<file path="src/rtl/elevator_dispatcher_pkg.sv">
// Shared types and defaults for the elevator dispatcher slice.
package elevator_dispatcher_pkg;

    localparam int DEFAULT_NUM_FLOORS = 10;

    // Top-level controller states
    typedef enum logic [1:0] {
        IDLE      = 2'd0,
        MOVE_UP   = 2'd1,
        MOVE_DOWN = 2'd2,
        DOOR_OPEN = 2'd3
    } state_t;

    // Sweep direction remembered between stops so SCAN keeps going the same way
    typedef enum logic {
        UP   = 1'b0,
        DOWN = 1'b1
    } dir_t;

endpackage

</file>
<file path="src/rtl/elevator_dispatcher_if.sv">
// Bundle between the request latch bank / car peripherals and the dispatcher.
interface elevator_dispatcher_if
    import elevator_dispatcher_pkg::*;
#(
    parameter int NUM_FLOORS = DEFAULT_NUM_FLOORS,
    parameter int FLOOR_W    = $clog2(NUM_FLOORS)
);
    logic [NUM_FLOORS-1:0] requests;
    logic [NUM_FLOORS-1:0] resetSome;
    logic [FLOOR_W-1:0]    currentFloor;
    logic                  movingUp;
    logic                  movingDown;
    logic                  doorOpen;

    // Latch bank and car peripherals
    modport master (
        output requests,
        input  resetSome, currentFloor, movingUp, movingDown, doorOpen
    );

    // Dispatcher
    modport slave (
        input  requests,
        output resetSome, currentFloor, movingUp, movingDown, doorOpen
    );
endinterface

</file>
<file path="src/rtl/elevator_tick_timer.sv">
// Loadable down-counter; done is high while the count sits at zero.
module elevator_tick_timer #(
    parameter int CNT_W = 8
) (
    input  logic             clk,
    input  logic             reset,
    input  logic             load,
    input  logic [CNT_W-1:0] load_val,
    input  logic             en,
    output logic             done
);
    logic [CNT_W-1:0] cnt;

    // Load has priority over counting; the count parks at zero
    always_ff @(posedge clk) begin
        if (reset) begin
            cnt <= '0;
        end else if (load) begin
            cnt <= load_val;
        end else if (en && (cnt != '0)) begin
            cnt <= cnt - CNT_W'(1);
        end
    end

    assign done = (cnt == '0);
endmodule

</file>
<file path="src/rtl/elevator_dispatcher.sv">
// SCAN elevator dispatcher: serves latched floor requests, one floor per
// FLOOR_TICKS cycles, holding the door DOOR_TICKS cycles and clearing the
// served floor's latch while the door is open.
module elevator_dispatcher
    import elevator_dispatcher_pkg::*;
#(
    parameter int NUM_FLOORS  = DEFAULT_NUM_FLOORS,
    parameter int FLOOR_TICKS = 50000000,
    parameter int DOOR_TICKS  = 150000000,
    parameter int FLOOR_W     = $clog2(NUM_FLOORS)
) (
    input  logic                 clk,
    input  logic                 reset,
    elevator_dispatcher_if.slave bus
);
    localparam int MAX_TICKS = (FLOOR_TICKS > DOOR_TICKS) ? FLOOR_TICKS : DOOR_TICKS;
    localparam int CNT_W     = ($clog2(MAX_TICKS) < 1) ? 1 : $clog2(MAX_TICKS);

    // The timer reaches zero after (load value) decrements, so load N-1 for N cycles
    localparam logic [CNT_W-1:0]   FLOOR_LOAD = CNT_W'(FLOOR_TICKS - 1);
    localparam logic [CNT_W-1:0]   DOOR_LOAD  = CNT_W'(DOOR_TICKS - 1);
    localparam logic [FLOOR_W-1:0] TOP_FLOOR  = FLOOR_W'(NUM_FLOORS - 1);

    state_t                state, state_n;
    dir_t                  last_dir, dir_n;
    logic [FLOOR_W-1:0]    cur_floor, floor_n;
    logic                  here, above, below;
    logic                  t_load, t_en, t_done;
    logic [CNT_W-1:0]      t_val;
    logic [NUM_FLOORS-1:0] reset_some_q;
    logic                  moving_up_q, moving_down_q, door_open_q;

    function automatic logic req_at(input logic [NUM_FLOORS-1:0] r,
                                    input logic [FLOOR_W-1:0] f);
        logic v;
        v = 1'b0;
        for (int i = 0; i < NUM_FLOORS; i++) begin
            if (i == int'(f)) v = r[i];
        end
        return v;
    endfunction

    function automatic logic any_above(input logic [NUM_FLOORS-1:0] r,
                                       input logic [FLOOR_W-1:0] f);
        logic v;
        v = 1'b0;
        for (int i = 0; i < NUM_FLOORS; i++) begin
            if (i > int'(f)) v = v | r[i];
        end
        return v;
    endfunction

    function automatic logic any_below(input logic [NUM_FLOORS-1:0] r,
                                       input logic [FLOOR_W-1:0] f);
        logic v;
        v = 1'b0;
        for (int i = 0; i < NUM_FLOORS; i++) begin
            if (i < int'(f)) v = v | r[i];
        end
        return v;
    endfunction

    function automatic logic [NUM_FLOORS-1:0] floor_onehot(input logic [FLOOR_W-1:0] f);
        logic [NUM_FLOORS-1:0] v;
        for (int i = 0; i < NUM_FLOORS; i++) begin
            v[i] = (i == int'(f));
        end
        return v;
    endfunction

    elevator_tick_timer #(
        .CNT_W (CNT_W)
    ) u_timer (
        .clk      (clk),
        .reset    (reset),
        .load     (t_load),
        .load_val (t_val),
        .en       (t_en),
        .done     (t_done)
    );

    // Request summary relative to the floor the car is at now
    always_comb begin
        here  = req_at(bus.requests, cur_floor);
        above = any_above(bus.requests, cur_floor);
        below = any_below(bus.requests, cur_floor);
    end

    // Next-state, next-floor and timer control
    always_comb begin
        state_n = state;
        floor_n = cur_floor;
        dir_n   = last_dir;
        t_load  = 1'b0;
        t_val   = '0;
        t_en    = 1'b0;
        case (state)
            IDLE: begin
                if (here) begin
                    state_n = DOOR_OPEN;
                    t_load  = 1'b1;
                    t_val   = DOOR_LOAD;
                end else if (above && (last_dir == UP || !below)) begin
                    state_n = MOVE_UP;
                    dir_n   = UP;
                    t_load  = 1'b1;
                    t_val   = FLOOR_LOAD;
                end else if (below) begin
                    state_n = MOVE_DOWN;
                    dir_n   = DOWN;
                    t_load  = 1'b1;
                    t_val   = FLOOR_LOAD;
                end
            end
            MOVE_UP: begin
                if (t_done) begin
                    // Step completes even if the target vanished; decide on the new floor
                    floor_n = (cur_floor == TOP_FLOOR) ? cur_floor : cur_floor + FLOOR_W'(1);
                    if (req_at(bus.requests, floor_n)) begin
                        state_n = DOOR_OPEN;
                        t_load  = 1'b1;
                        t_val   = DOOR_LOAD;
                    end else if (any_above(bus.requests, floor_n)) begin
                        t_load  = 1'b1;
                        t_val   = FLOOR_LOAD;
                    end else begin
                        state_n = IDLE;
                    end
                end else begin
                    t_en = 1'b1;
                end
            end
            MOVE_DOWN: begin
                if (t_done) begin
                    floor_n = (cur_floor == '0) ? cur_floor : cur_floor - FLOOR_W'(1);
                    if (req_at(bus.requests, floor_n)) begin
                        state_n = DOOR_OPEN;
                        t_load  = 1'b1;
                        t_val   = DOOR_LOAD;
                    end else if (any_below(bus.requests, floor_n)) begin
                        t_load  = 1'b1;
                        t_val   = FLOOR_LOAD;
                    end else begin
                        state_n = IDLE;
                    end
                end else begin
                    t_en = 1'b1;
                end
            end
            DOOR_OPEN: begin
                // Presses at this floor are ignored here; the latch is held clear
                if (t_done) begin
                    state_n = IDLE;
                end else begin
                    t_en = 1'b1;
                end
            end
            default: state_n = IDLE;
        endcase
    end

    // Controller state plus registered decodes of the state being entered
    always_ff @(posedge clk) begin
        if (reset) begin
            state         <= IDLE;
            cur_floor     <= '0;
            last_dir      <= UP;
            reset_some_q  <= '0;
            moving_up_q   <= 1'b0;
            moving_down_q <= 1'b0;
            door_open_q   <= 1'b0;
        end else begin
            state         <= state_n;
            cur_floor     <= floor_n;
            last_dir      <= dir_n;
            reset_some_q  <= (state_n == DOOR_OPEN) ? floor_onehot(floor_n) : '0;
            moving_up_q   <= (state_n == MOVE_UP);
            moving_down_q <= (state_n == MOVE_DOWN);
            door_open_q   <= (state_n == DOOR_OPEN);
        end
    end

    assign bus.resetSome    = reset_some_q;
    assign bus.currentFloor = cur_floor;
    assign bus.movingUp     = moving_up_q;
    assign bus.movingDown   = moving_down_q;
    assign bus.doorOpen     = door_open_q;
endmodule

</file>
<file path="src/flat_wrapper.sv">
// flat-port wrapper written by rule: the top's interface ports become plain ports
module elevator_dispatcher_flat import elevator_dispatcher_pkg::*;
#(
    parameter int NUM_FLOORS  = DEFAULT_NUM_FLOORS,
    parameter int FLOOR_TICKS = 50000000,
    parameter int DOOR_TICKS  = 150000000,
    parameter int FLOOR_W     = $clog2(NUM_FLOORS)
)
  (clk, reset, bus_requests, bus_resetSome, bus_currentFloor, bus_movingUp, bus_movingDown, bus_doorOpen);
  elevator_dispatcher_if #(.NUM_FLOORS(NUM_FLOORS), .FLOOR_W(FLOOR_W)) bus_i ();
  input  logic clk;
  input  logic reset;
  input wire logic [$bits(bus_i.requests)-1:0] bus_requests;
  output wire logic [$bits(bus_i.resetSome)-1:0] bus_resetSome;
  output wire logic [$bits(bus_i.currentFloor)-1:0] bus_currentFloor;
  output wire logic [$bits(bus_i.movingUp)-1:0] bus_movingUp;
  output wire logic [$bits(bus_i.movingDown)-1:0] bus_movingDown;
  output wire logic [$bits(bus_i.doorOpen)-1:0] bus_doorOpen;
  assign bus_i.requests = bus_requests;
  assign bus_resetSome = bus_i.resetSome;
  assign bus_currentFloor = bus_i.currentFloor;
  assign bus_movingUp = bus_i.movingUp;
  assign bus_movingDown = bus_i.movingDown;
  assign bus_doorOpen = bus_i.doorOpen;
  elevator_dispatcher #(.NUM_FLOORS(NUM_FLOORS), .FLOOR_TICKS(FLOOR_TICKS), .DOOR_TICKS(DOOR_TICKS), .FLOOR_W(FLOOR_W)) u_core (.clk(clk), .reset(reset), .bus(bus_i));
endmodule
</file>
<file path="config.mk">
export PLATFORM = asap7
export DESIGN_NAME = elevator_dispatcher_flat
export DESIGN_NICKNAME = d
export VERILOG_FILES = /design/src/rtl/elevator_dispatcher_pkg.sv /design/src/rtl/elevator_dispatcher_if.sv /design/src/rtl/elevator_tick_timer.sv /design/src/rtl/elevator_dispatcher.sv /design/src/flat_wrapper.sv
export SDC_FILE = /design/constraint.sdc
export NUM_CORES = 1
export LEC_CHECK = 0
export CAP_MARGIN = 0
export CORE_MARGIN = 0.75
export CORE_UTILIZATION = 30
export CORNER = BC
export DETAILED_ROUTE_END_ITERATION = 16
export DONT_BUFFER_PORTS = 1
export PLACE_DENSITY_LB_ADDON = 0.25
export SLEW_MARGIN = 5
export SYNTH_ARGS = -nofsm -noshare
export SYNTH_HDL_FRONTEND = slang
export SYNTH_SLANG_ARGS = --single-unit
</file>
<file path="constraint.sdc">
# times in ps, capacitances in fF
create_clock -name clk -period 540 [get_ports clk]
set_input_delay 0 -clock clk [delete_from_list [all_inputs] [get_ports clk]]
set_output_delay 0 -clock clk [all_outputs]
set_load 2 [all_outputs]
</file>
* Yosys cells after proc, flatten, opt, wreduce, memory -nomap -nowiden *
Index checks and enable logic that the tools add are counted.
W data, S select, Z words.

word-level totals
  register bits after elaboration = 48

operators by class
  add/sub/neg operators = 3
  $lt $le $gt $ge = 38
  equal/unequal tests = 43
  muxes and demuxes = 171
  bitwise operators = 37
  reductions and logical operators = 17

operators with widths
  cell                     number
  $mux W28                 8
  $mux W1                  142
  $eq A4 B4 Y1 const A     24
  $pmux W28 S3             1
  $mux W26                 3
  $or A1 B1 Y1             34
  $eq A3 B4 Y1 const A     8
  $gt A3 B4 Y1 const A     8
  $lt A3 B4 Y1 const A     8
  $logic_not A28 Y1        1
  $reduce_bool A28 Y1      1
  $sub A28 B1 Y28 const B  1
  $logic_not A4 Y1         5
  $mux W2                  10
  $eq A2 B4 Y1 const A     4
  $gt A2 B4 Y1 const A     4
  $gt A4 B4 Y1 const A     4
  $lt A1 B4 Y1 const A     4
  $lt A2 B4 Y1 const A     4
  $lt A4 B4 Y1 const A     4
  $mux W4                  4
  $eq A2 B2 Y1 const B     4
  $gt A1 B4 Y1 const A     2
  $pmux W2 S4              1
  other kinds (15)         20

* Longest topological paths before layout *
Gate-level depths: netlist of run 1.

  depth after elaboration = 70
  gate-level depth with buffers = 12

* Hierarchy *
From an unflattened synthesis of run 1, not the netlist that was laid out.

unflattened totals
  cells, all modules = 493
  area total of the unflattened synthesis = 59.953 um^2

modules (own cells, without submodules)
  module               instances  cells each  area each (um^2)  seq. area each (um^2)
  elevator_dispatcher  1          275         31.930            5.832
  elevator_tick_timer  1          218         28.023            8.165

* Worst setup path after synthesis of run 1 *
No wires, ideal clock.

  kind = flip-flop to flip-flop
  from = register u_core.cur_floor[1], in the netlist u_core.bus.currentFloor[1]
  to = register u_core.u_timer.cnt[14]
  library setup time = 7.0 ps
  data arrival time = 282.0 ps
  setup slack = 251.1 ps
  cell stages (with the launch flop) = 12
  period minus slack after synthesis = 288.9 ps
  cells stage by stage = DFFHQNx1 -> BUFx6f -> AND2x4 -> OA211x2 -> AO21x1 -> OR4x1 -> OR2x2 -> OA21x2 -> AO221x1 -> BUFx6f -> OA211x2 -> OA21x2

between the ends
  cells in the longest elaborated chain, start to end = 57
  elaborated cells on any way between the ends = 262

ends and longest elaborated chain
  item                                                      RTL line                    RTL
  from (decl)                                               elevator_dispatcher.sv:26   logic [FLOOR_W-1:0] cur_floor, floor_n;
  from (signal assigned)                                    elevator_dispatcher.sv:174  cur_floor <= floor_n;
  $sub A4 B1 Y4 / $logic_not A4 Y1 (equally long branches)  elevator_dispatcher.sv:135  floor_n = (cur_floor == '0) ? cur_floor : cur_floor - FLOOR_W'(1);
  $mux W4                                                   elevator_dispatcher.sv:135
  $lt A1 B4 Y1                                              elevator_dispatcher.sv:58   if (i < int'(f)) v = v | r[i];
  $mux W1                                                   elevator_dispatcher.sv:58
  $mux W1                                                   elevator_dispatcher.sv:136  if (req_at(bus.requests, floor_n)) begin
  $mux W1                                                   elevator_dispatcher.sv:134  if (t_done) begin
  $mux W1                                                   elevator_dispatcher.sv:97   case (state)
  $or A1 B1 Y1                                              elevator_dispatcher.sv:58
  [41 not listed]                                           --
  $mux W1                                                   elevator_dispatcher.sv:136
  $mux W1                                                   elevator_dispatcher.sv:134
  $mux W1                                                   elevator_dispatcher.sv:97
  $mux W26 / $mux W1 (equally long branches)                elevator_dispatcher.sv:140  end else if (any_below(bus.requests, floor_n)) begin
  $mux W28 / $mux W1 (equally long branches)                elevator_dispatcher.sv:136
  $mux W28 / $mux W1 (equally long branches)                elevator_dispatcher.sv:134
  $pmux W28 S3 / $pmux W1 S3 (equally long branches)        elevator_dispatcher.sv:97
  $mux W28 / $reduce_bool A2 Y1 (equally long branches)     --
  to (signal assigned)                                      elevator_tick_timer.sv:19   cnt <= load_val;
  to (signal assigned)                                      elevator_tick_timer.sv:21   cnt <= cnt - CNT_W'(1);
  to (decl)                                                 elevator_tick_timer.sv:12   logic [CNT_W-1:0] cnt;

Several ways; a longest one is shown, not always the timed one. The select of a mux whose other input is x is not followed.
A chain may end at the register's enable or synchronous reset.

* Worst setup path in the final report of run 1 *
  from = register u_core.cur_floor[2], in the netlist u_core.bus.currentFloor[2]
  to = register u_core.u_timer.cnt[14]

The elaborated chain is that of the path after synthesis.

==> metrics.md, run 1 <==
| Metric | Value |
|---|---|
| Longest Clk Path Bufs | `2` |
| Gr usage total | `0.0654` |
| Crit path max-delay cell type | `DFFHQNx1` |
| DIE AREA | `223 um2` |
| Min Tclk post-route | `approximately 380 ps` |
| Cell row count | `a little under 50` |
| Fmax | `2630 MHz` |
| Root Buffer | `BUFx4` |
| Total Wirelength | `1.20 mm` |
| Worst skew pair latency | `roughly 44 ps` |
| Yosys warns | `1` |
| Required time of the worst setup path | `583 ps` |
| CP endpoint | `u_core.u_timer.cnt[14]$_SDFFE_PP0P_` |
| Wirelength per Cell | `about 2.2 um` |
| First-pass GRT wire length | `1.91 mm` |
| CP Depth | `9` |
| Cell Count, Final, Fillers Out | `between 500 and 600` |
| Syn Inst Count | `457` |
| Crit Path Class | `reg2reg` |
| Slew @ Worst Pin | `146 ps` |
| CTS Buf Count | `5` |
| DRT Pass-1 Iters | `4` |
| TNS Setup | `0 ps` |
| Die Wd | `14.9 um` |
| Worst-path maximum fanout | `23` |
| I/O pin cnt | `29` |
| Finish-stage setup viols | `0` |
| Total Nets Final | `approximately 460` |
| CP endpoint kind | `register` |
| Power density over the cells | `approximately 7100 nW/um2` |
| Critical Path Start | `u_core.bus.currentFloor[2]$_SDFF_PP0_` |
| Crit path buffers/inverters | `0` |
| Post-cts resize count | `0` |
| Syn avg cell area | `0.119 um2` |
| Final Max Tran Viols | `0` |
| RR Startpoint | `u_core.bus.currentFloor[2]$_SDFF_PP0_` |
| Via density | `7.53` |
| Synth Register Bits | `between 40 and 50` |
| Share of cells above drive strength 1 | `0.285` |
| Post-DP HPWL | `872 um` |
| Post-Syn Nets | `469` |
| Worst reg2reg setup slack | `160 ps` |
| CTS sink count | `48` |
| Dpl cells | `between 500 and 600` |
| Worst vdd ir | `2130 uV` |
| Die Y | `14.9 um` |
| Iter 0 DRT Violations | `109` |
| IO Port Bufs | `0` |
| Top delay family on crit path | `compound AO/OA/AOI/OAI gates` |
| Largest net degree at the start of global routing | `24` |
| Worst slew margin | `0.545` |
| Status | `complete, no violations` |
| Fin crit share | `0.704` |
| RSZ-0062 raised after global routing | `false` |
| Worst R2R Path Depth | `9` |
| RD Place Congestion | `0.540` |
| Max-Cap Viols | `0` |
| DP Area | `54.9 um2` |
| CP startpoint kind | `register` |
| Area delta synth->final | `4.25%` |
| Vias post-DR | `roughly 4100` |
| Vias in the first global route | `roughly 3800` |
| Post-Syn Area | `54.2 um2` |
| Antenna Cells | `0` |
| Register area share after synthesis | `0.258` |
| WP data arrival | `423 ps` |
| Worst Skew | `3.35 ps` |
| Worst-path clk slew | `21 ps` |
| Post-CTS setup buffer count | `0` |
| WHS | `7.08 ps` |
| Post-synth cell types | `35` |
| Largest stage delay, worst path | `around 93 ps` |
| TritonCTS clock tree | `done` |
| GRT overflow | `0` |
| CP cell instances | `NOR2x1 -> OR3x1 -> OA211x2 -> OR3x1 -> OR2x2 -> OA21x2 -> AO221x1 -> OA211x2 -> OA21x2` |
| Core ar. | `177 um2` |
| Initial core utilization | `0.306` |
| FF-to-FF End | `u_core.u_timer.cnt[14]$_SDFFE_PP0P_` |
| DRC viols | `0` |
| Hold crit path type | `in2reg` |
| Setup ws final | `160 ps` |
| Post-route cell area | `56.5 um2` |
| Endpoints failing hold | `0` |
| Core Util, Final | `0.319` |
| Lkg Pwr | `35.7 nW` |
| Total power draw | `0.404 mW` |
| Place WS | `163 ps` |
| H-tree levels | `2` |
| Post-route ant nets | `0` |
==> registers in the layout, indices dropped and copies added, names as in the netlist <==
name                     count
u_core.last_dir              1
u_core.state                 2
u_core.u_timer.cnt          28
u_core.bus.movingDown        1
u_core.bus.resetSome        10
u_core.bus.currentFloor      4
u_core.bus.movingUp          1
u_core.bus.doorOpen          1
==> cell usage in the layout (no fill, tap or decap), types with 2 or more instances in the layout <==
| cell | count |
|---|---|
| NAND3x1 | 4 |
| AND4x1 | 18 |
| AOI22x1 | 2 |
| OAI21x1 | 17 |
| NOR3x1 | 2 |
| OR2x2 | 10 |
| XNOR2x2 | 10 |
| OA21x2 | 25 |
| AO22x1 | 9 |
| BUFx3 | 3 |
| AO21x1 | 29 |
| OR3x1 | 16 |
| AO32x1 | 10 |
| NAND2x1 | 32 |
| INVx1 | 40 |
| BUFx4 | 5 |
| OR4x1 | 7 |
| DFFHQNx1 | 48 |
| AOI21x1 | 5 |
| BUFx2 | 7 |
| AND5x1 | 6 |
| NOR2x1 | 18 |
| OA211x2 | 14 |
| AND3x1 | 35 |
| AO221x1 | 7 |
| INVx2 | 3 |
| AND2x2 | 43 |
| AOI211x1 | 8 |
| AOI221x1 | 6 |
==> power breakdown <==
group	switching (mW)	internal, mW	total [mW]	leakage (nW)
logic	0.0704	0.0596	0.130	27.0
clock network	0.0448	0.0537	0.0984	0.968
registers	0.0186	0.157	0.175	7.78
==> worst min path at each step <==
stage | from | end | slack (ps) | cells past startpoint
finish | bus_requests[4] | u_core.last_dir$_SDFFE_PP0P_ | 7 | 5
global route | bus_requests[4] | u_core.last_dir$_SDFFE_PP0P_ | 6 | 5
CTS | bus_requests[4] | u_core.last_dir$_SDFFE_PP0P_ | 5 | 5
detailed placement | reset | u_core.u_timer.cnt[23]$_SDFFE_PP0P_ | -3 | 1
global placement | reset | u_core.u_timer.cnt[23]$_SDFFE_PP0P_ | -4 | 1
floorplan | reset | u_core.u_timer.cnt[13]$_SDFFE_PP0P_ | 16 | 2
==> final cells by class <==
class                           count  area (um2)
Inverter                           43        1.92
Fill cell                         834         121
Clock buffer                        8        1.14
Tap cell                           98        2.86
Sequential cell                    48        14.0
Timing Repair Buffer                9       0.700
Multi-Input combinational cell    338        35.9
==> timing repair <==
action | CTS | global route
setup endpoints to repair | 0 | 0
hold buffers | 6 | 0
hold endpoints to repair | 31 | 0
==> logic make-up after synthesis <==
family | share of synthesized area
flip-flops | 0.258
XOR/XNOR | 0.0296
buffers and inverters | 0.0797
AND/OR/NAND/NOR | 0.329
AO/OA/AOI/OAI | 0.303
==> layer usage <==
metal  global-route usage  routed length, um
M3                  0.122                559
M5                 0.0134                 16
M4                 0.0160                 99
M6                      0                  0
M2                  0.165                524
M7                      0                  0
==> Yosys cell counts (all sizes together) <==
| cell | number | area (um2) |
|---|---|---|
| AND2 | 44 | 3.91 |
| AND3 | 35 | 3.06 |
| AND4 | 18 | 1.84 |
| AND5 | 6 | 0.700 |
| AO21 | 29 | 2.54 |
| AO211 | 1 | 0.233 |
| AO22 | 9 | 1.18 |
| AO221 | 7 | 1.02 |
| AO222 | 1 | 0.175 |
| AO31 | 1 | 0.233 |
| AO32 | 10 | 1.17 |
| AOI21 | 5 | 0.583 |
| AOI211 | 8 | 1.40 |
| AOI22 | 2 | 0.292 |
| AOI221 | 6 | 1.22 |
| BUF | 28 | 2.39 |
| DFFHQN | 48 | 14.0 |
| INV | 43 | 1.92 |
| NAND2 | 32 | 2.80 |
| NAND3 | 4 | 0.642 |
| NOR2 | 18 | 1.57 |
| NOR3 | 2 | 0.321 |
| OA21 | 25 | 2.55 |
| OA211 | 14 | 1.63 |
| OA31 | 1 | 0.219 |
| OAI21 | 17 | 1.98 |
| OR2 | 10 | 0.875 |
| OR3 | 16 | 1.40 |
| OR4 | 7 | 0.714 |
| XNOR2 | 10 | 1.60 |
==> worst reg2reg max path: stages (launching register included) <==
cell	delay, ps
DFFHQNx1	93
NOR2x1	48
OR3x1	26
OA211x2	30
OR3x1	20
OR2x2	20
OA21x2	22
AO221x1	55
OA211x2	50
OA21x2	17
(Power assumes the default switching activity.)
==> inputs of run 2 (changes only) <==
--- a/config.mk
+++ b/config.mk
@@ -5,6 +5,7 @@
 export SDC_FILE = /design/constraint.sdc
 export NUM_CORES = 1
 export LEC_CHECK = 0
+export ABC_AREA = 1
 export CAP_MARGIN = 0
 export CORE_MARGIN = 0.75
 export CORE_UTILIZATION = 30
==> constraint.sdc (replaced) <==
# times in ps, capacitances in fF
create_clock -name clk -period 370 [get_ports clk]
set_input_delay 0 -clock clk [delete_from_list [all_inputs] [get_ports clk]]
set_output_delay 0 -clock clk [all_outputs]
set_load 2 [all_outputs]
==> run 2 against run 1 <==
Global-route usage decreased by 0.56 points. Sequential power increased by 50%. Via count increased by 1.4%. Power increased by 59%. First-iteration DRC count decreased by 52%. Critical path depth increased by 5. Highest routed layer unchanged.
==> metrics.md, run 2 <==
| Metric | Value |
|---|---|
| Status | `complete, no violations (unchanged)` |
| RD Place Congestion | `0.559 (was 0.540)` |
| Lkg Pwr | `41.5 nW (was 35.7 nW)` |
| Adder and majority cell fraction of the synthesized area | `0 (unchanged)` |
| Top delay family on crit path | `simple AND/OR/NAND/NOR gates (was compound AO/OA/AOI/OAI gates)` |
| DP Area | `65.1 um2 (was 54.9 um2)` |
| CP startpoint kind | `register (unchanged)` |
| Simple-Gate Fraction of Synth Area | `0.414 (was 0.329)` |
| Initial core utilization | `0.306 (about the same)` |
| Hold crit path type | `in2reg (unchanged)` |
| Cell Count, Final, Fillers Out | `652 (was 544)` |
| Post-CTS setup buffer count | `0 (unchanged)` |
| Syn avg cell area | `0.116 um2 (was 0.119 um2)` |
| Area share of the largest cell type after synthesis | `0.220 (was 0.258)` |
| Syn Inst Count | `551 (was 457)` |
| Hold Startpoint | `reset (was bus_requests[4])` |
| M2 GRT Util | `0.135 (was 0.165)` |
| Post-synth cell types | `33 (was 35)` |
| Busiest grt layer | `M2 (unchanged)` |
| Post-Syn Nets | `563 (was 469)` |
| Post-cts resize count | `0 (unchanged)` |
| Gr usage total | `0.0598 (was 0.0654)` |
| IO Port Bufs | `0 (unchanged)` |
| Commonest non-fill, non-tap cells in the layout | `INVx1, NAND2x1, NOR2x1, DFFHQNx1, AOI21x1 (was DFFHQNx1, AND2x2, INVx1, AND3x1, NAND2x1)` |
| CP endpoint kind | `register (unchanged)` |
| Post-DP HPWL | `1.01 mm (was 872 um)` |
| Die Y | `16.1 um (was 14.9 um)` |
| Min Tclk post-route | `345 ps (was 380 ps)` |
| Max FFs per register | `28 (unchanged)` |
| Largest net degree at the start of global routing | `22 (was 24)` |
| Total Nets Final | `557 (was 457)` |
| CP dominant cell by count | `NAND2x1` |
| Hold buffers post-CTS | `3 (was 6)` |
| Critical Path Start | `u_core.bus.currentFloor[2]$_SDFF_PP0_ (unchanged)` |
| Core ar. | `208 um2 (was 177 um2)` |
| First-pass GRT wire length | `1.99 mm (was 1.91 mm)` |
| Synth Register Bits | `48 (unchanged)` |
| WP data arrival | `382 ps (was 423 ps)` |
| Largest family of logic cells by synthesized area | `simple AND/OR/NAND/NOR gates (unchanged)` |
| H-tree levels | `2 (unchanged)` |
| Worst-path maximum fanout | `10 (was 23)` |
| Endpoints failing hold | `0 (unchanged)` |
| CP cell instances | `NAND2x2 -> INVx2 -> NAND2x1 -> INVx1 -> AOI22x1 -> AND3x1 -> NAND2x1 -> AND2x2 -> AO21x1 -> NOR2x2 -> BUFx3 -> NAND3x1 -> AOI21x1 -> BUFx2 (was NOR2x1 -> OR3x1 -> OA211x2 -> OR3x1 -> OR2x2 -> OA21x2 -> AO221x1 -> OA211x2 -> OA21x2)` |
| DIE AREA | `258 um2 (was 223 um2)` |
| RR Startpoint | `u_core.bus.currentFloor[2]$_SDFF_PP0_ (unchanged)` |
| Vias in the first global route | `3924 (was 3752)` |
| Via density | `6.38 (was 7.53)` |
| Finish-stage setup viols | `0 (unchanged)` |
| Wirelength per Cell | `1.92 um (was 2.21 um)` |
| Primary FF master, synth | `DFFHQNx1 (unchanged)` |
| Dominant cells by area after synthesis | `DFFHQNx1, NAND2x1, NOR2x1, AOI21x1, INVx1 (was DFFHQNx1, AND2x2, AND3x1, NAND2x1, OA21x2)` |
| TNS Setup | `0 ps (unchanged)` |
| CTS sink count | `48 (unchanged)` |
| Worst slew margin | `0.625 (was 0.545)` |
| Final Max Tran Viols | `0 (unchanged)` |
| Worst Skew | `3.87 ps (was 3.35 ps)` |
| Max-Cap Viols | `0 (unchanged)` |
| Slew @ Worst Pin | `120 ps (was 146 ps)` |
| Crit path buffers/inverters | `4 (was 0)` |
| TritonCTS clock tree | `done (unchanged)` |
| M4 WL | `74 um (was 99 um)` |
| Vias post-DR | `4158 (was 4099)` |
| Grt M3 use | `0.126 (was 0.122)` |
| Iter 0 DRT Violations | `52 (was 109)` |
| M3 WL | `637 um (was 559 um)` |
| Dpl cells | `641 (was 530)` |
| Top post-synthesis cells by count | `INVx1, NAND2x1, NOR2x1 (was DFFHQNx1, AND2x2, INVx1)` |
| DRT Pass-1 Iters | `4 (unchanged)` |
| Power density over the cells | `9710 nW/um2 (was 7140 nW/um2)` |
| Core Util, Final | `0.318 (was 0.319)` |
| Root Buffer | `BUFx4 (unchanged)` |
| Area delta synth->final | `3.89% (was 4.25%)` |
| Longest Clk Path Bufs | `2 (unchanged)` |
| Post-Syn Area | `63.7 um2 (was 54.2 um2)` |
| RSZ-0062 raised after global routing | `false (unchanged)` |
| Total Wirelength | `1.25 mm (was 1.20 mm)` |
| Yosys warns | `1 (unchanged)` |
| Register area share after synthesis | `0.220 (was 0.258)` |
| Die Wd | `16.1 um (was 14.9 um)` |
| Fmax | `2900 MHz (was 2630 MHz)` |
| Largest Register | `u_core.u_timer.cnt (unchanged)` |
| DRC viols | `0 (unchanged)` |
| Worst-path clk slew | `23 ps (was 21 ps)` |
| Wire length on M2 | `509 um (was 524 um)` |
| Post-synthesis xor/xnor area fraction | `0.0428 (was 0.0296)` |
| Worst skew pair latency | `45 ps (was 44 ps)` |
| I/O pin cnt | `29 (unchanged)` |
| CTS Buf Count | `5 (unchanged)` |
| Required time of the worst setup path | `407 ps (was 583 ps)` |
| Antenna Cells | `0 (unchanged)` |
| Cell row count | `53 (was 49)` |
| Fin crit share | `0.931 (was 0.704)` |
| GRT overflow | `0 (unchanged)` |
| Post-route ant nets | `0 (unchanged)` |
| Largest area contributor in the netlist | `DFFHQNx1 (unchanged)` |
| Grt M4 use | `0.0135 (was 0.0160)` |
| Worst vdd ir | `2340 uV (was 2130 uV)` |
| Asr flop ratio synth | `0 (unchanged)` |
| Most common cell in the netlist | `INVx1 (was DFFHQNx1)` |
| Crit Path Class | `reg2reg (unchanged)` |
| Commonest non-fill, non-tap cell in the layout | `INVx1 (was DFFHQNx1)` |
| Post-route cell area | `66.1 um2 (was 56.5 um2)` |
| Compound-Gate Fraction of Synth Area | `0.221 (was 0.303)` |
| Largest stage delay, worst path | `69 ps (was 93 ps)` |
| Crit path max-delay cell type | `DFFHQNx1 (unchanged)` |
| Share of cells above drive strength 1 | `0.236 (was 0.285)` |
run 2: area by class of cell:
cell class	count	area, um2
Timing Repair Buffer	9	0.744
Multi-Input combinational cell	387	43.1
Clock buffer	6	0.627
Inverter	94	4.39
Sequential cell	48	14.0
Tap cell	106	3.09
Fill cell	983	142
Clock inverter	2	0.175
run 2: final timing paths:
kind / to / slack (ps) / cells after the start
max: u_core.u_timer.cnt[10]$_SDFFE_PP0P_ / 25 / 14
min: u_core.u_timer.cnt[0]$_SDFFE_PP0P_ / 0.5 / 3
max reg2reg: u_core.u_timer.cnt[10]$_SDFFE_PP0P_ / 25 / 14
min reg2reg: u_core.u_timer.cnt[2]$_SDFFE_PP0P_ / 37 / 1
run 2: kinds of logic (layout without fill, tap and decap cells):
logic type	Yosys count	after routing
AOI/OAI and AO/OA	124	124
xor gates and xnor gates	17	17
buffers and inverters	116	111
DFF	48	48
and+or+nand+nor	246	246
run 2: worst register-to-register path, delay by kind of cell, from the launching register on:
| family | cells | stage delay, ps |
|---|---|---|
| AOI/OAI and AO/OA | 3 | 57 |
| and+or+nand+nor | 7 | 137 |
| DFF | 1 | 69 |
| buffers and inverters | 4 | 75 |
run 2: where the power goes:
group          switching [mW]  total (mW)  internal, mW
logic                   0.162       0.266         0.104
registers              0.0290       0.262         0.233
clock network          0.0709       0.114        0.0430
total                   0.262       0.642         0.380
run 2: metal layers:
metal	share of wire	up-vias
M7	0	-
M3	0.51	174
M2	0.41	2235
M4	0.059	27
M1	-	1722
M6	0	0
M5	0.021	0
run 2: through the flow:
stage,hold slack [ps],power [mW],worst slack (ps)
after CTS,0.591,0.648,27.4
after detailed placement,-0.704,0.535,30.9
after global routing,2.17,0.665,15.3
after floorplan,-3.09,0.525,82.6
final,0.525,0.642,25.4
after global placement,-1.01,0.534,31.6
==> inputs of run 3 (changes only) <==
--- a/config.mk
+++ b/config.mk
@@ -12,7 +12,7 @@
 export CORNER = BC
 export DETAILED_ROUTE_END_ITERATION = 16
 export DONT_BUFFER_PORTS = 1
-export PLACE_DENSITY_LB_ADDON = 0.25
+export PLACE_DENSITY = 0.43
 export SLEW_MARGIN = 5
 export SYNTH_ARGS = -nofsm -noshare
 export SYNTH_HDL_FRONTEND = slang
==> run 3 against run 2 <==
Critical path type unchanged. Worst hold slack improved by 2.4 ps. Register-to-register slack improved by 9 ps. Power increased by 5.5%.
==> metrics.md, run 3 (same netlist as run 2, synthesis figures left out) <==
| Metric | Value |
|---|---|
| CP startpoint kind | `register (unchanged)` |
| RD Place Congestion | `0.527 (was 0.559)` |
| Iter 0 DRT Violations | `44 (was 52)` |
| Endpoints failing hold | `0 (unchanged)` |
| Crit Path Class | `reg2reg (unchanged)` |
| Vias post-DR | `4127 (was 4158)` |
| DRT Pass-1 Iters | `2 (was 4)` |
| Min Tclk post-route | `336 ps (was 345 ps)` |
| Share of cells above drive strength 1 | `0.239 (was 0.236)` |
| Post-route cell area | `66.7 um2 (was 66.1 um2)` |
| Largest net degree at the start of global routing | `22 (unchanged)` |
| Required time of the worst setup path | `402 ps (was 407 ps)` |
| Root Buffer | `BUFx4 (unchanged)` |
| GRT overflow | `0 (unchanged)` |
| CP endpoint kind | `register (unchanged)` |
| Die Y | `16.1 um (unchanged)` |
| Via density | `6.31 (was 6.38)` |
| M4 WL | `69 um (was 74 um)` |
| H-tree levels | `2 (unchanged)` |
| Core ar. | `208 um2 (unchanged)` |
| Commonest non-fill, non-tap cell in the layout | `INVx1 (unchanged)` |
| CTS Buf Count | `5 (unchanged)` |
| Vias in the first global route | `3869 (was 3924)` |
| M3 WL | `630 um (was 637 um)` |
| Fin crit share | `0.907 (was 0.931)` |
| Finish-stage setup viols | `0 (unchanged)` |
| DP Area | `65.3 um2 (was 65.1 um2)` |
| Gr usage total | `0.0621 (was 0.0598)` |
| TNS Setup | `0 ps (unchanged)` |
| DIE AREA | `258 um2 (unchanged)` |
| Post-CTS setup buffer count | `0 (unchanged)` |
| Initial core utilization | `0.306 (unchanged)` |
| Largest Register | `u_core.u_timer.cnt (unchanged)` |
| Worst-path maximum fanout | `10 (unchanged)` |
| Worst vdd ir | `2110 uV (was 2340 uV)` |
| WP data arrival | `368 ps (was 382 ps)` |
| Worst slew margin | `0.636 (was 0.625)` |
| IO Port Bufs | `0 (unchanged)` |
| Status | `complete, no violations (unchanged)` |
| Worst skew pair latency | `45 ps (about the same)` |
| Hold crit path type | `in2reg (unchanged)` |
| Antenna Cells | `0 (unchanged)` |
| Power density over the cells | `10200 nW/um2 (was 9710 nW/um2)` |
| Worst-path clk slew | `23 ps (about the same)` |
| Cell row count | `53 (unchanged)` |
| Total Wirelength | `1.28 mm (was 1.25 mm)` |
| I/O pin cnt | `29 (unchanged)` |
| Slew @ Worst Pin | `117 ps (was 120 ps)` |
| Worst Skew | `3.87 ps (about the same)` |
| Post-cts resize count | `0 (unchanged)` |
| Fmax | `2980 MHz (was 2900 MHz)` |
| Post-DP HPWL | `1.02 mm (was 1.01 mm)` |
| RSZ-0062 raised after global routing | `false (unchanged)` |
| Total Nets Final | `559 (was 557)` |
| Longest Clk Path Bufs | `2 (unchanged)` |
| Wire length on M2 | `561 um (was 509 um)` |
| Final Max Tran Viols | `0 (unchanged)` |
| Post-route ant nets | `0 (unchanged)` |
| Commonest non-fill, non-tap cells in the layout | `INVx1, NAND2x1, NOR2x1, DFFHQNx1, AOI21x1 (unchanged)` |
| Max-Cap Viols | `0 (unchanged)` |
| Lkg Pwr | `42.0 nW (was 41.5 nW)` |
| DRC viols | `0 (unchanged)` |
| Max FFs per register | `28 (unchanged)` |
| Wirelength per Cell | `1.96 um (was 1.92 um)` |
| Area delta synth->final | `4.69% (was 3.89%)` |
| CTS sink count | `48 (unchanged)` |
| TritonCTS clock tree | `done (unchanged)` |
| Die Wd | `16.1 um (unchanged)` |
| First-pass GRT wire length | `2.02 mm (was 1.99 mm)` |
| Hold buffers post-CTS | `3 (unchanged)` |
run 3: layer usage:
metal / track usage / up-vias / share of wire
M7: 0 / - / 0
M6: 0 / 0 / 0
M5: 0.0131 / 0 / 0.017
M4: 0.0154 / 19 / 0.054
M3: 0.125 / 141 / 0.49
M2: 0.147 / 2240 / 0.44
M1: - / 1727 / -
run 3: path summary, 6_finish.rpt:
| check | startpoint | to | slack [ps] | cells after the start |
|---|---|---|---|---|
| worst min-delay path | reset | u_core.u_timer.cnt[21]$_SDFFE_PP0P_ | 3 | 3 |
| worst max-delay path | u_core.bus.currentFloor[2]$_SDFF_PP0_ | u_core.u_timer.cnt[0]$_SDFFE_PP0P_ | 34 | 14 |
| worst min register to register | u_core.u_timer.cnt[2]$_SDFFE_PP0P_ | u_core.u_timer.cnt[2]$_SDFFE_PP0P_ | 36 | 1 |
| worst max register to register | u_core.bus.currentFloor[2]$_SDFF_PP0_ | u_core.u_timer.cnt[0]$_SDFFE_PP0P_ | 34 | 14 |
run 3: critical path, stage by stage, from the launching register on:
cell and delay, ps:
DFFHQNx1 75, INVx6 18, NOR2x1 25, AND3x1 33, AND2x2 17, OR4x1 11
INVx1 7, NAND2x1 9, AND2x2 19, AO21x1 19, NOR2x2 21, BUFx3 25
INVx1 13, NOR2x1 14, AOI21x1 11
run 3: cell type report:
| cell class | instances | area, um2 |
|---|---|---|
| fillers | 1004 | 141 |
| clock buffers | 8 | 1.14 |
| well taps | 106 | 3.09 |
| repair buffers | 11 | 0.919 |
| flip-flops and latches | 48 | 14.0 |
| inverters | 94 | 4.39 |
| multi-input cells | 387 | 43.1 |
run 3: metrics by stage:
step | hold WS (ps) | total power, mW | std cells | setup WS [ps] | util
2_1_floorplan | -3.09 | 0.525 | 551 | 82.6 | -
3_3_place_gp | -3.14 | 0.537 | 643 | 42.1 | 0.314
3_5_place_dp | -2.90 | 0.536 | 643 | 37.4 | 0.314
4_1_cts | 0.875 | 0.684 | 654 | 36.2 | 0.321
5_1_grt | 3.37 | 0.703 | 654 | 23.2 | 0.321
6_report | 2.94 | 0.677 | 654 | 34.4 | 0.321
run 3: report_power, final:
part           internal, mW  leakage (nW)  switching [mW]
sequential            0.234          7.76          0.0291
clock                0.0784         0.968          0.0688
combinational         0.105          33.3           0.162
total                 0.417          42.0           0.260
